[config.mk]
export PLATFORM = asap7
export DESIGN_NAME = kernel_window_loader
export DESIGN_NICKNAME = d
export VERILOG_FILES = /design/src/rtl/definitions_pkg.sv /design/src/rtl/kwl_line_mem.sv /design/src/rtl/kernel_window_loader.sv
export SDC_FILE = /design/constraint.sdc
export NUM_CORES = 1
export LEC_CHECK = 0
export ABC_AREA = 1
export ABC_CLOCK_PERIOD_IN_PS = 495
export BUFFER_PORTS_ARGS = -buffer_cell BUFx4_ASAP7_75t_R
export CAP_MARGIN = 20
export CORE_UTILIZATION = 40
export CORNER = BC
export CTS_CLUSTER_SIZE = 40
export DETAILED_ROUTE_END_ITERATION = 8
export PLACE_DENSITY = 0.61
export SETUP_SLACK_MARGIN = 2.0
export SLEW_MARGIN = 20
export SYNTH_ARGS = -nofsm -noshare
export SYNTH_HDL_FRONTEND = slang
export SYNTH_SLANG_ARGS = --single-unit
[constraint.sdc]
# times in ps, capacitances in fF
create_clock -name clk -period 495 [get_ports clk]
set_clock_uncertainty 15 [all_clocks]
set_input_delay 74.25 -clock clk [delete_from_list [all_inputs] [get_ports clk]]
set_output_delay 74.25 -clock clk [all_outputs]
set_load 5 [all_outputs]
[src/rtl/definitions_pkg.sv]
// rtl/definitions_pkg.sv - shared constants and reader state type for the kernel window loader
// Kernel ceiling, default line width and the reader FSM encoding.
package definitions_pkg;

   localparam int KWL_MAX_KERNEL = 7;
   localparam int IMAGE_WIDTH    = 8;

   typedef enum logic [1:0] {
      IDLE,
      RUN,
      RELEASE
   } kwl_rd_state_t;

endpackage

[src/rtl/kwl_line_mem.sv]
// rtl/kwl_line_mem.sv - one image line: single write port, KERNEL consecutive pixels read per cycle
// Read data is registered, so a window column address yields its pixels one cycle later.
module kwl_line_mem #(
   parameter int ITEM_SIZE   = 8,
   parameter int IMAGE_WIDTH = 8,
   parameter int KERNEL      = 3,
   parameter int AW          = 3
) (
   input  logic                        clk,
   input  logic                        wr_en,
   input  logic [AW-1:0]               wr_addr,
   input  logic [ITEM_SIZE-1:0]        wr_data,
   input  logic [AW-1:0]               rd_addr,
   output logic [KERNEL*ITEM_SIZE-1:0] rd_data
);

   logic [ITEM_SIZE-1:0]        mem_q [IMAGE_WIDTH];
   logic [KERNEL*ITEM_SIZE-1:0] rd_data_d;
   logic [KERNEL*ITEM_SIZE-1:0] rd_data_q;

   always_comb begin
      rd_data_d = '0;
      for (int c = 0; c < KERNEL; c++) begin
         rd_data_d[c*ITEM_SIZE +: ITEM_SIZE] = mem_q[rd_addr + AW'(c)];
      end
   end

   // Storage is deliberately left out of reset; only pointers need a defined value.
   always_ff @(posedge clk) begin
      if (wr_en) begin
         mem_q[wr_addr] <= wr_data;
      end
      rd_data_q <= rd_data_d;
   end

   assign rd_data = rd_data_q;

endmodule

[src/rtl/kernel_window_loader.sv]
// rtl/kernel_window_loader.sv - streams KERNEL x KERNEL windows out of a ring of KERNEL+1 line memories
// Define KWL_STATS_EN to add the window_count / stall_count statistics outputs.
module kernel_window_loader #(
   parameter int ITEM_SIZE   = 8,
   parameter int IMAGE_WIDTH = definitions_pkg::IMAGE_WIDTH,
   parameter int KERNEL      = 3
) (
   input  logic                               clk,
   input  logic                               rstN,
   input  logic                               frame_restart,
   input  logic [ITEM_SIZE-1:0]               pixel_in,
   input  logic                               pixel_in_valid,
   output logic                               pixel_in_ready,
   output logic [KERNEL*KERNEL*ITEM_SIZE-1:0] win_data,
   output logic                               win_valid,
   input  logic                               win_ready,
   output logic                               win_eol
`ifdef KWL_STATS_EN
   ,
   output logic [31:0]                        window_count,
   output logic [31:0]                        stall_count
`endif
);

   import definitions_pkg::*;

   localparam int NUM_LINES = KERNEL + 1;
   localparam int AW        = $clog2(IMAGE_WIDTH);
   localparam int LW        = $clog2(NUM_LINES);
   localparam int SW        = LW + 1;
   localparam int FW        = $clog2(NUM_LINES + 1);
   localparam int RW        = KERNEL * ITEM_SIZE;
   localparam int WW        = KERNEL * RW;
   localparam logic [AW-1:0] LAST_WR_COL = AW'(IMAGE_WIDTH - 1);
   localparam logic [AW-1:0] LAST_RD_COL = AW'(IMAGE_WIDTH - KERNEL);
   localparam logic [LW-1:0] LAST_LINE   = LW'(NUM_LINES - 1);
   localparam logic [FW-1:0] FULL        = FW'(NUM_LINES);
   localparam logic [FW-1:0] NEED        = FW'(KERNEL);

   kwl_rd_state_t state_q, state_d;
   logic [AW-1:0] wr_col_q, wr_col_d, rd_col_q, rd_col_d;
   logic [LW-1:0] wr_line_q, wr_line_d, rd_base_q, rd_base_d, pend_base_q, pend_base_d;
   logic [FW-1:0] lines_full_q, lines_full_d;
   logic          ready_en_q, ready_en_d;
   logic          pend_valid_q, pend_valid_d, pend_eol_q, pend_eol_d;
   logic          win_valid_q, win_valid_d, win_eol_q, win_eol_d;
   logic          skid_valid_q, skid_valid_d, skid_eol_q, skid_eol_d;
   logic [WW-1:0] win_data_q, win_data_d, skid_data_q, skid_data_d;
`ifdef KWL_STATS_EN
   logic [31:0]   window_count_q, window_count_d, stall_count_q, stall_count_d;
`endif

   logic          accept, line_done, release_now, pop, issue;
   logic [1:0]    occupancy;
   logic [RW-1:0] line_rd [NUM_LINES];
   logic [WW-1:0] pend_win;
   logic [SW-1:0] sel;

   assign pixel_in_ready = ready_en_q & (lines_full_q < FULL);
   assign accept         = pixel_in_valid & pixel_in_ready;
   assign line_done      = accept & (wr_col_q == LAST_WR_COL);
   assign release_now    = (state_q == RELEASE);
   assign pop            = win_valid_q & win_ready;
   // A read is only launched when the output and skid slots can absorb it on landing.
   assign occupancy      = 2'(pend_valid_q) + 2'(win_valid_q) + 2'(skid_valid_q) - 2'(pop);
   assign issue          = (state_q == RUN) & (occupancy <= 2'd1);

   for (genvar l = 0; l < NUM_LINES; l++) begin : g_line
      kwl_line_mem #(
         .ITEM_SIZE  (ITEM_SIZE),
         .IMAGE_WIDTH(IMAGE_WIDTH),
         .KERNEL     (KERNEL),
         .AW         (AW)
      ) u_line_mem (
         .clk    (clk),
         .wr_en  (accept & ~frame_restart & (wr_line_q == LW'(l))),
         .wr_addr(wr_col_q),
         .wr_data(pixel_in),
         .rd_addr(rd_col_q),
         .rd_data(line_rd[l])
      );
   end

   always_comb begin
      pend_win = '0;
      sel      = '0;
      for (int r = 0; r < KERNEL; r++) begin
         sel = {1'b0, pend_base_q} + SW'(r);
         if (sel >= SW'(NUM_LINES)) begin
            sel = sel - SW'(NUM_LINES);
         end
         pend_win[r*RW +: RW] = line_rd[sel[LW-1:0]];
      end
   end

   always_comb begin
      state_d      = state_q;
      wr_col_d     = wr_col_q;
      wr_line_d    = wr_line_q;
      rd_col_d     = rd_col_q;
      rd_base_d    = rd_base_q;
      ready_en_d   = 1'b1;
      pend_valid_d = issue;
      pend_eol_d   = pend_eol_q;
      pend_base_d  = pend_base_q;
      win_valid_d  = win_valid_q;
      win_eol_d    = win_eol_q;
      win_data_d   = win_data_q;
      skid_valid_d = skid_valid_q;
      skid_eol_d   = skid_eol_q;
      skid_data_d  = skid_data_q;
`ifdef KWL_STATS_EN
      window_count_d = window_count_q;
      stall_count_d  = stall_count_q;
`endif

      if (accept) begin
         if (wr_col_q == LAST_WR_COL) begin
            wr_col_d  = '0;
            wr_line_d = (wr_line_q == LAST_LINE) ? '0 : wr_line_q + 1'b1;
         end else begin
            wr_col_d = wr_col_q + 1'b1;
         end
      end
      lines_full_d = lines_full_q + FW'(line_done) - FW'(release_now);

      case (state_q)
         IDLE: begin
            rd_col_d = '0;
            if (lines_full_q >= NEED) state_d = RUN;
         end
         RUN: begin
            if (issue) begin
               if (rd_col_q == LAST_RD_COL) state_d = RELEASE;
               else rd_col_d = rd_col_q + 1'b1;
            end
         end
         RELEASE: begin
            rd_col_d  = '0;
            rd_base_d = (rd_base_q == LAST_LINE) ? '0 : rd_base_q + 1'b1;
            state_d   = (lines_full_d >= NEED) ? RUN : IDLE;
         end
         default: state_d = IDLE;
      endcase

      if (issue) begin
         pend_eol_d  = (rd_col_q == LAST_RD_COL);
         pend_base_d = rd_base_q;
      end

      // Window order is output slot, then skid slot, then the read in flight.
      if (!win_valid_q || pop) begin
         if (skid_valid_q) begin
            win_valid_d  = 1'b1;
            win_data_d   = skid_data_q;
            win_eol_d    = skid_eol_q;
            skid_valid_d = pend_valid_q;
            skid_data_d  = pend_win;
            skid_eol_d   = pend_eol_q;
         end else begin
            win_valid_d = pend_valid_q;
            if (pend_valid_q) begin
               win_data_d = pend_win;
               win_eol_d  = pend_eol_q;
            end
         end
      end else if (pend_valid_q) begin
         skid_valid_d = 1'b1;
         skid_data_d  = pend_win;
         skid_eol_d   = pend_eol_q;
      end

`ifdef KWL_STATS_EN
      if (pop && (window_count_q != '1)) window_count_d = window_count_q + 32'd1;
      if (win_valid_q && !win_ready && (stall_count_q != '1)) stall_count_d = stall_count_q + 32'd1;
`endif

      if (frame_restart) begin
         state_d      = IDLE;
         wr_col_d     = '0;
         wr_line_d    = '0;
         rd_col_d     = '0;
         rd_base_d    = '0;
         lines_full_d = '0;
         pend_valid_d = 1'b0;
         pend_eol_d   = 1'b0;
         pend_base_d  = '0;
         win_valid_d  = 1'b0;
         win_eol_d    = 1'b0;
         win_data_d   = '0;
         skid_valid_d = 1'b0;
         skid_eol_d   = 1'b0;
         skid_data_d  = '0;
`ifdef KWL_STATS_EN
         window_count_d = '0;
         stall_count_d  = '0;
`endif
      end
   end

   always_ff @(posedge clk or negedge rstN) begin
      if (!rstN) begin
         state_q      <= IDLE;
         wr_col_q     <= '0;
         wr_line_q    <= '0;
         rd_col_q     <= '0;
         rd_base_q    <= '0;
         lines_full_q <= '0;
         ready_en_q   <= 1'b0;
         pend_valid_q <= 1'b0;
         pend_eol_q   <= 1'b0;
         pend_base_q  <= '0;
         win_valid_q  <= 1'b0;
         win_eol_q    <= 1'b0;
         win_data_q   <= '0;
         skid_valid_q <= 1'b0;
         skid_eol_q   <= 1'b0;
         skid_data_q  <= '0;
`ifdef KWL_STATS_EN
         window_count_q <= '0;
         stall_count_q  <= '0;
`endif
      end else begin
         state_q      <= state_d;
         wr_col_q     <= wr_col_d;
         wr_line_q    <= wr_line_d;
         rd_col_q     <= rd_col_d;
         rd_base_q    <= rd_base_d;
         lines_full_q <= lines_full_d;
         ready_en_q   <= ready_en_d;
         pend_valid_q <= pend_valid_d;
         pend_eol_q   <= pend_eol_d;
         pend_base_q  <= pend_base_d;
         win_valid_q  <= win_valid_d;
         win_eol_q    <= win_eol_d;
         win_data_q   <= win_data_d;
         skid_valid_q <= skid_valid_d;
         skid_eol_q   <= skid_eol_d;
         skid_data_q  <= skid_data_d;
`ifdef KWL_STATS_EN
         window_count_q <= window_count_d;
         stall_count_q  <= stall_count_d;
`endif
      end
   end

   assign win_valid = win_valid_q;
   assign win_eol   = win_eol_q;
   assign win_data  = win_data_q;
`ifdef KWL_STATS_EN
   assign window_count = window_count_q;
   assign stall_count  = stall_count_q;
`endif

endmodule

==> results of run 1 <==
==> sequential cells by signal (all words and copies together) (netlist names) <==
name                       flops
wr_col_q                       3
rd_col_q                       3
pend_valid_q                   1
ready_en_q                     1
win_eol                        1
state_q                        2
g_line.u_line_mem.rd_data     96
skid_valid_q                   1
rd_base_q                      2
g_line.u_line_mem.mem_q      256
skid_eol_q                     1
pend_eol_q                     1
pend_base_q                    2
wr_line_q                      2
win_valid                      1
lines_full_q                   3
skid_data_q                   72
win_data                      72
==> routing by layer <==
| metal | vias up | share of wire (%) | GRT usage, % |
|---|---|---|---|
| M7 | - | 0 | 0 |
| M6 | 0 | 0 | 0 |
| M5 | 0 | 1.1 | 0.836 |
| M4 | 92 | 8.3 | 2.17 |
| M3 | 1371 | 48 | 20.4 |
| M2 | 15700 | 43 | 26.4 |
| M1 | 10400 | - | - |
==> final timing paths <==
check                      depth (start not counted)                          endpoint      startpoint  slack, ps
max reg2reg                                        6                      win_data[34]  pend_base_q[1]        133
min                                                2                      win_data[19]            rstN          4
max                                                6                      win_data[34]  pend_base_q[1]        133
min in group clk                                   2  g_line[3].u_line_mem.mem_q[7][3]     pixel_in[3]          8
max in group asynchronous                          3                      win_data[33]            rstN        346
min reg2reg                                        1                      win_data[34]    win_data[34]         23
==> worst max-delay path: stages, from the launching register on <==
cell	delay, ps
DFFASRHQNx1	46
BUFx6f	23
NOR2x2	79
NOR2x2	62
AOI221x1	37
AO21x1	27
OAI21x1	6
==> layout make-up <==
| cell class | count | area, um2 | share of cell area (%) |
|---|---|---|---|
| Clock buffer | 40 | 10.6 | 2.48 |
| Inverter | 362 | 16.1 | 3.76 |
| Multi-Input combinational cell | 2034 | 204 | 47.7 |
| Timing Repair Buffer | 126 | 13.0 | 3.03 |
| Sequential cell | 520 | 166 | 38.9 |
| Tie cell | 169 | 7.39 | 1.73 |
| Tap cell | 293 | 8.54 | 2.00 |
| Clock inverter | 12 | 1.57 | 0.369 |
==> logic make-up (layout without fill, tap and decap cells) <==
logic type	after synthesis	count (layout)	share of synthesized area, %
and+or+nand+nor	1016	1016	22.8
buffers and inverters	600	540	8.92
AOI/OAI and AO/OA	1011	1011	27.0
other	1	169	0.0108
adders and majority gates	2	2	0.0825
xor gates and xnor gates	5	5	0.197
DFF	520	520	40.9
==> cell usage in the layout, fill, tap and decap left out, types with 3 or more instances in the layout <==
master         n
BUFx16f       25
DFFHQNx1     352
DFFASRHQNx1  168
AND2x4         5
TIEHIx1      169
OA22x2        20
XOR2x2         5
AOI21x1       26
OR2x2          7
BUFx3         25
BUFx4f         3
BUFx8          5
AOI221x1      21
AND3x1        41
BUFx12         3
OR4x1         56
NOR2x1       506
AO21x2        34
OA211x2        5
AO22x1       106
OA21x2        80
AOI22x1       44
INVx2          6
AO221x1       20
OAI21x1       39
BUFx6f        12
OAI22x1       97
INVx1        351
AND2x2       238
NAND2x1      117
BUFx2          5
NOR2x2         3
NAND2x2       33
INVx3         10
AO21x1       518
BUFx4         87
==> synth_stat cells, types with 44 or more instances <==
master and instances:
AND2x2 238, NAND2x1 120, AO21x1 518, OAI22x1 97, DFFASRHQNx1 168, INVx1 353
AOI22x1 44, AO22x1 106, OR4x1 56, DFFHQNx1 352, OA21x2 80, NOR2x1 506
BUFx2 169
==> per-stage QoR <==
stage / utilization (%) / total power, mW / cell area, um2 / hold slack [ps]
after global routing: 42.5 / 4.84 / 427 / 4.29
after CTS: 42.5 / 4.72 / 427 / 3.25
final: 42.5 / 4.72 / 427 / 4.45
after global placement: 41.3 / 3.53 / 415 / 23.2
after detailed placement: 41.3 / 3.53 / 415 / 23.3
after floorplan: - / 3.24 / 414 / 21.9
==> power breakdown <==
group | switching [mW] | leakage, nW | internal (mW) | total (mW)
clock | 0.596 | 11.4 | 0.623 | 1.22
combinational | 0.903 | 173 | 0.665 | 1.57
sequential | 0.176 | 71.0 | 1.75 | 1.93
==> reports/metrics.yaml, run 1 <==
timing:
  drv_slew: 0
  min_period_ps: 362
  maxSlewHeadroom_pct: 17.6
  timing.final.crit_share_pct: 73.2
  setup_tns_ps: 0
  worst_pin_slew_ps: 264
  rsz0062_at_grt: "false"
  setup_viol: 0
  hold_viol: 0
  worst_slack_ps: 133
  fmax_mhz: 2760
worst_hold_path:
  hp-class: "in -> async"
critical_path:
  worst_ep_arrival_time_ps: 411
  crit_path_start_kind: "flip-flop"
  end_kind: "flip-flop"
  crit_type: "reg -> reg"
  worstPathMaxFanout: 73
  cp.required_ps: 543
floorplanning:
  ios: 88
  num_rows: 117
  die_w_um: 33.9
  die_y_um: 33.9
  die_area_um2: 1150
  initial_core_util_pct: 40.4
  core_area_um2: 1000
route:
  first_pass_iters: 4
  m3_length_mm: 4.78
  wirelength_mm: 10.1
  wl_per_cell_um: 2.83
  antenna_left: 0
  dr_wl_m4_um: 831
  via_per_inst: 7.75
  drc: 0
  m2_length_mm: 4.34
  drtIter0Drc: 458
  vias: 27600
global_route:
  grt_pass1_vias: 23200
  grt_pass1_wl_mm: 14.6
  gr-total-overflow: 0
  grt_usage_pct: 10.2
  grt_max_degree: 139
placed_design:
  place_ws_ps: 157
  dpl.hpwl_mm: 6.93
  gp_congestion: 0.574
  portBuffers: 87
  dp.cells: 3502
synth:
  yosys-top-cells-area: "DFFHQNx1, DFFASRHQNx1, AO21x1"
  avgSynthCellArea_um2: 0.129
  syn-cell-area_um2: 406
  synthCells: 3155
  yosysTopAreaCell: "DFFHQNx1"
  async_flop_share_pct: 32.3
  synth_top_area_share_pct: 25.3
  ys_seq_elements: 520
  synth_cell_types: 41
  yosysSeqAreaShare_pct: 40.9
  yosys_warnings: 1
  ys.flop_type: "DFFHQNx1"
cts:
  cts.clk_slew.worst_paths_ps: 14
  ctsHtreeMaxLevel: 1
  cts_tree: "done"
  cts_setup_buffers: 0
  ctsHoldBuffers: 2
  cts_made_buffers: 28
  clock_path_buffers: 3
  clock_latency_ps: 80
  cts_root_buf: "BUFx8"
  clock-sinks: 520
  cts_resized: 0
cells_and_area:
  syn_to_final_growth_pct: 5.18
  drive_above_1_share_pct: 19.2
  fin_cells: 3556
  num_antenna_cells: 0
  nNetsFinal: 3255
  fillCellCount: 5026
pwr:
  power.leakage_nw: 256
  powerDensity_nw_per_um2: 11000
  peakVddDrop_uv: 4670
run:
  drv_cap: 0
run_status:
  outcome: "complete, no violations"
No activity file was read; power rests on OpenSTA's default activity.
==> run 2, diff against run 1 <==
Settings changed: ABC_CLOCK_PERIOD_IN_PS 495 to 315, PLACE_DENSITY 0.61 to 0.63.
Clock period 495 ps to 315 ps, I/O delays scaled along.
==> run 2 against run 1 <==
  * First-iteration DRC count increased by 29%
  * Largest power group unchanged
  * Utilization increased by 0.74 points
  * Clock-buffer cell count increased by 6
==> reports/metrics.yaml, run 2 (same netlist as run 1, synthesis figures left out) <==
run_status:
  outcome: "complete, no violations"
critical_path:
  startpoint: "lines_full_q[2]"
  r2r_cells: 6
  end_kind: "flip-flop"
  reg2reg_slack_ps: 30
  timing.rr.end: "g_line[2].u_line_mem.mem_q[1][5]"
  worst_ep_arrival_time_ps: 342
  crit_path_start_kind: "flip-flop"
  crit_type: "reg -> reg"
  worstPathMaxFanout: 16
  crit_end: "g_line[2].u_line_mem.mem_q[1][5]"
  worst_r2r_startpoint: "lines_full_q[2]"
  cp.required_ps: 372
route:
  drc: 0
  first_pass_iters: 4
  drtIter0Drc: 589
  wirelength_mm: 10.2
  wl_per_cell_um: 2.80
  vias: 27800
  via_per_inst: 7.66
  antenna_left: 0
cells_and_area:
  top_register: "g_line.u_line_mem.mem_q"
  num_antenna_cells: 0
  nNetsFinal: 3323
  final_cell_mix: "AO21x1, NOR2x1, INVx1, DFFHQNx1, AND2x2"
  final_common_cell: "AO21x1"
  fin_util_pct: 43.3
  syn_to_final_growth_pct: 7.01
  drive_above_1_share_pct: 20.8
  largest_reg_flops: 256
timing:
  worst_pin_slew_ps: 141
  setup_viol: 0
  drv_slew: 0
  fmax_mhz: 3510
  worst_slack_ps: 29.8
  maxSlewHeadroom_pct: 55.8
  min_period_ps: 285
  hold_viol: 0
  timing.final.crit_share_pct: 90.5
  rsz0062_at_grt: "false"
  setup_tns_ps: 0
global_route:
  grt_usage_pct: 10.4
  grt_pass1_wl_mm: 14.8
  grt_max_degree: 80
  busiest_layer: "M2"
  use_m2_pct: 25.9
  grt.m4_usage_pct: 2.59
  use_m3_pct: 20.7
  gr-total-overflow: 0
  grt_pass1_vias: 24100
pwr:
  power.leakage_nw: 264
  powerDensity_nw_per_um2: 17400
  total_power_mw: 7.57
  peakVddDrop_uv: 7230
floorplanning:
  die_y_um: 33.9
  core_area_um2: 1000
  die_area_um2: 1150
  die_w_um: 33.9
  initial_core_util_pct: 40.4
  ios: 88
  num_rows: 117
cts:
  clock_latency_ps: 82
  clock-sinks: 520
  cts_tree: "done"
  clock_path_buffers: 3
  cts_made_buffers: 28
  cts.clk_slew.worst_paths_ps: 15
  ctsHtreeMaxLevel: 1
  cts_root_buf: "BUFx8"
placed_design:
  dpl.hpwl_mm: 6.99
  gp_congestion: 0.586
  place_ws_ps: 36.1
  portBuffers: 87
run:
  drv_cap: 0
worst_hold_path:
  hp-class: "in -> reg"
[run 2: changes by cell type in the layout (fill, tap and decap cells not counted), sizes merged]
cell,change
BUF,+74
CKINVDC,-1
INV,-6
[run 2: power breakdown]
group / switching (mW) / internal (mW)
sequential: 0.264 / 2.75
combinational: 1.44 / 1.07
clock: 0.915 / 1.12
total: 2.62 / 4.95
[run 2: repair_timing]
item                      CTS  global route
hold endpoints to repair  155             0
resized for setup           0             0
setup buffers               0             0
hold buffers               28             0
[run 2: how the worst min path moves through the flow]
stage / endpoint / cells after the start / from
global route: g_line[1].u_line_mem.mem_q[2][7] / 4 / pixel_in[7]
global placement: win_data[39] / 1 / win_data[39]
CTS: wr_col_q[0] / 5 / pixel_in_valid
floorplan: lines_full_q[0] / 0 / rstN
finish: g_line[1].u_line_mem.mem_q[2][7] / 4 / pixel_in[7]
detailed placement: win_data[42] / 1 / win_data[42]
[run 2: critical path: stages (launching register included)]
cell and delay [ps]:
DFFASRHQNx1 59, NAND3x2 32, NOR2x2 18, AND3x1 53
NAND2x2 54, NOR2x1 14, AO21x2 20
[run 2: stage by stage]
| step | instance area, um2 | hold slack [ps] | instances |
|---|---|---|---|
| after global placement | 419 | 22.7 | 3543 |
| after global routing | 435 | 4.61 | 3623 |
| after CTS | 434 | 0.566 | 3622 |
| after detailed placement | 419 | 23.1 | 3543 |
| final | 435 | 5.78 | 3623 |
| after floorplan | 414 | 15.3 | 3323 |
[run 2: layer usage]
metal	up-vias	wire (um)
M7	-	0
M5	0	180
M4	117	954
M2	15700	4180
M6	0	0
M1	10600	-
M3	1419	4840
[run 2: final cells by class]
| class | instances | area [um2] |
|---|---|---|
| inverters | 362 | 16.1 |
| fillers | 5021 | 570 |
| repair buffers | 194 | 19.6 |
| clock inverters | 5 | 0.671 |
| multi-input cells | 2034 | 204 |
| clock buffers | 46 | 12.3 |
| flip-flops and latches | 520 | 166 |
| tie cells | 169 | 7.39 |
| well taps | 293 | 8.54 |
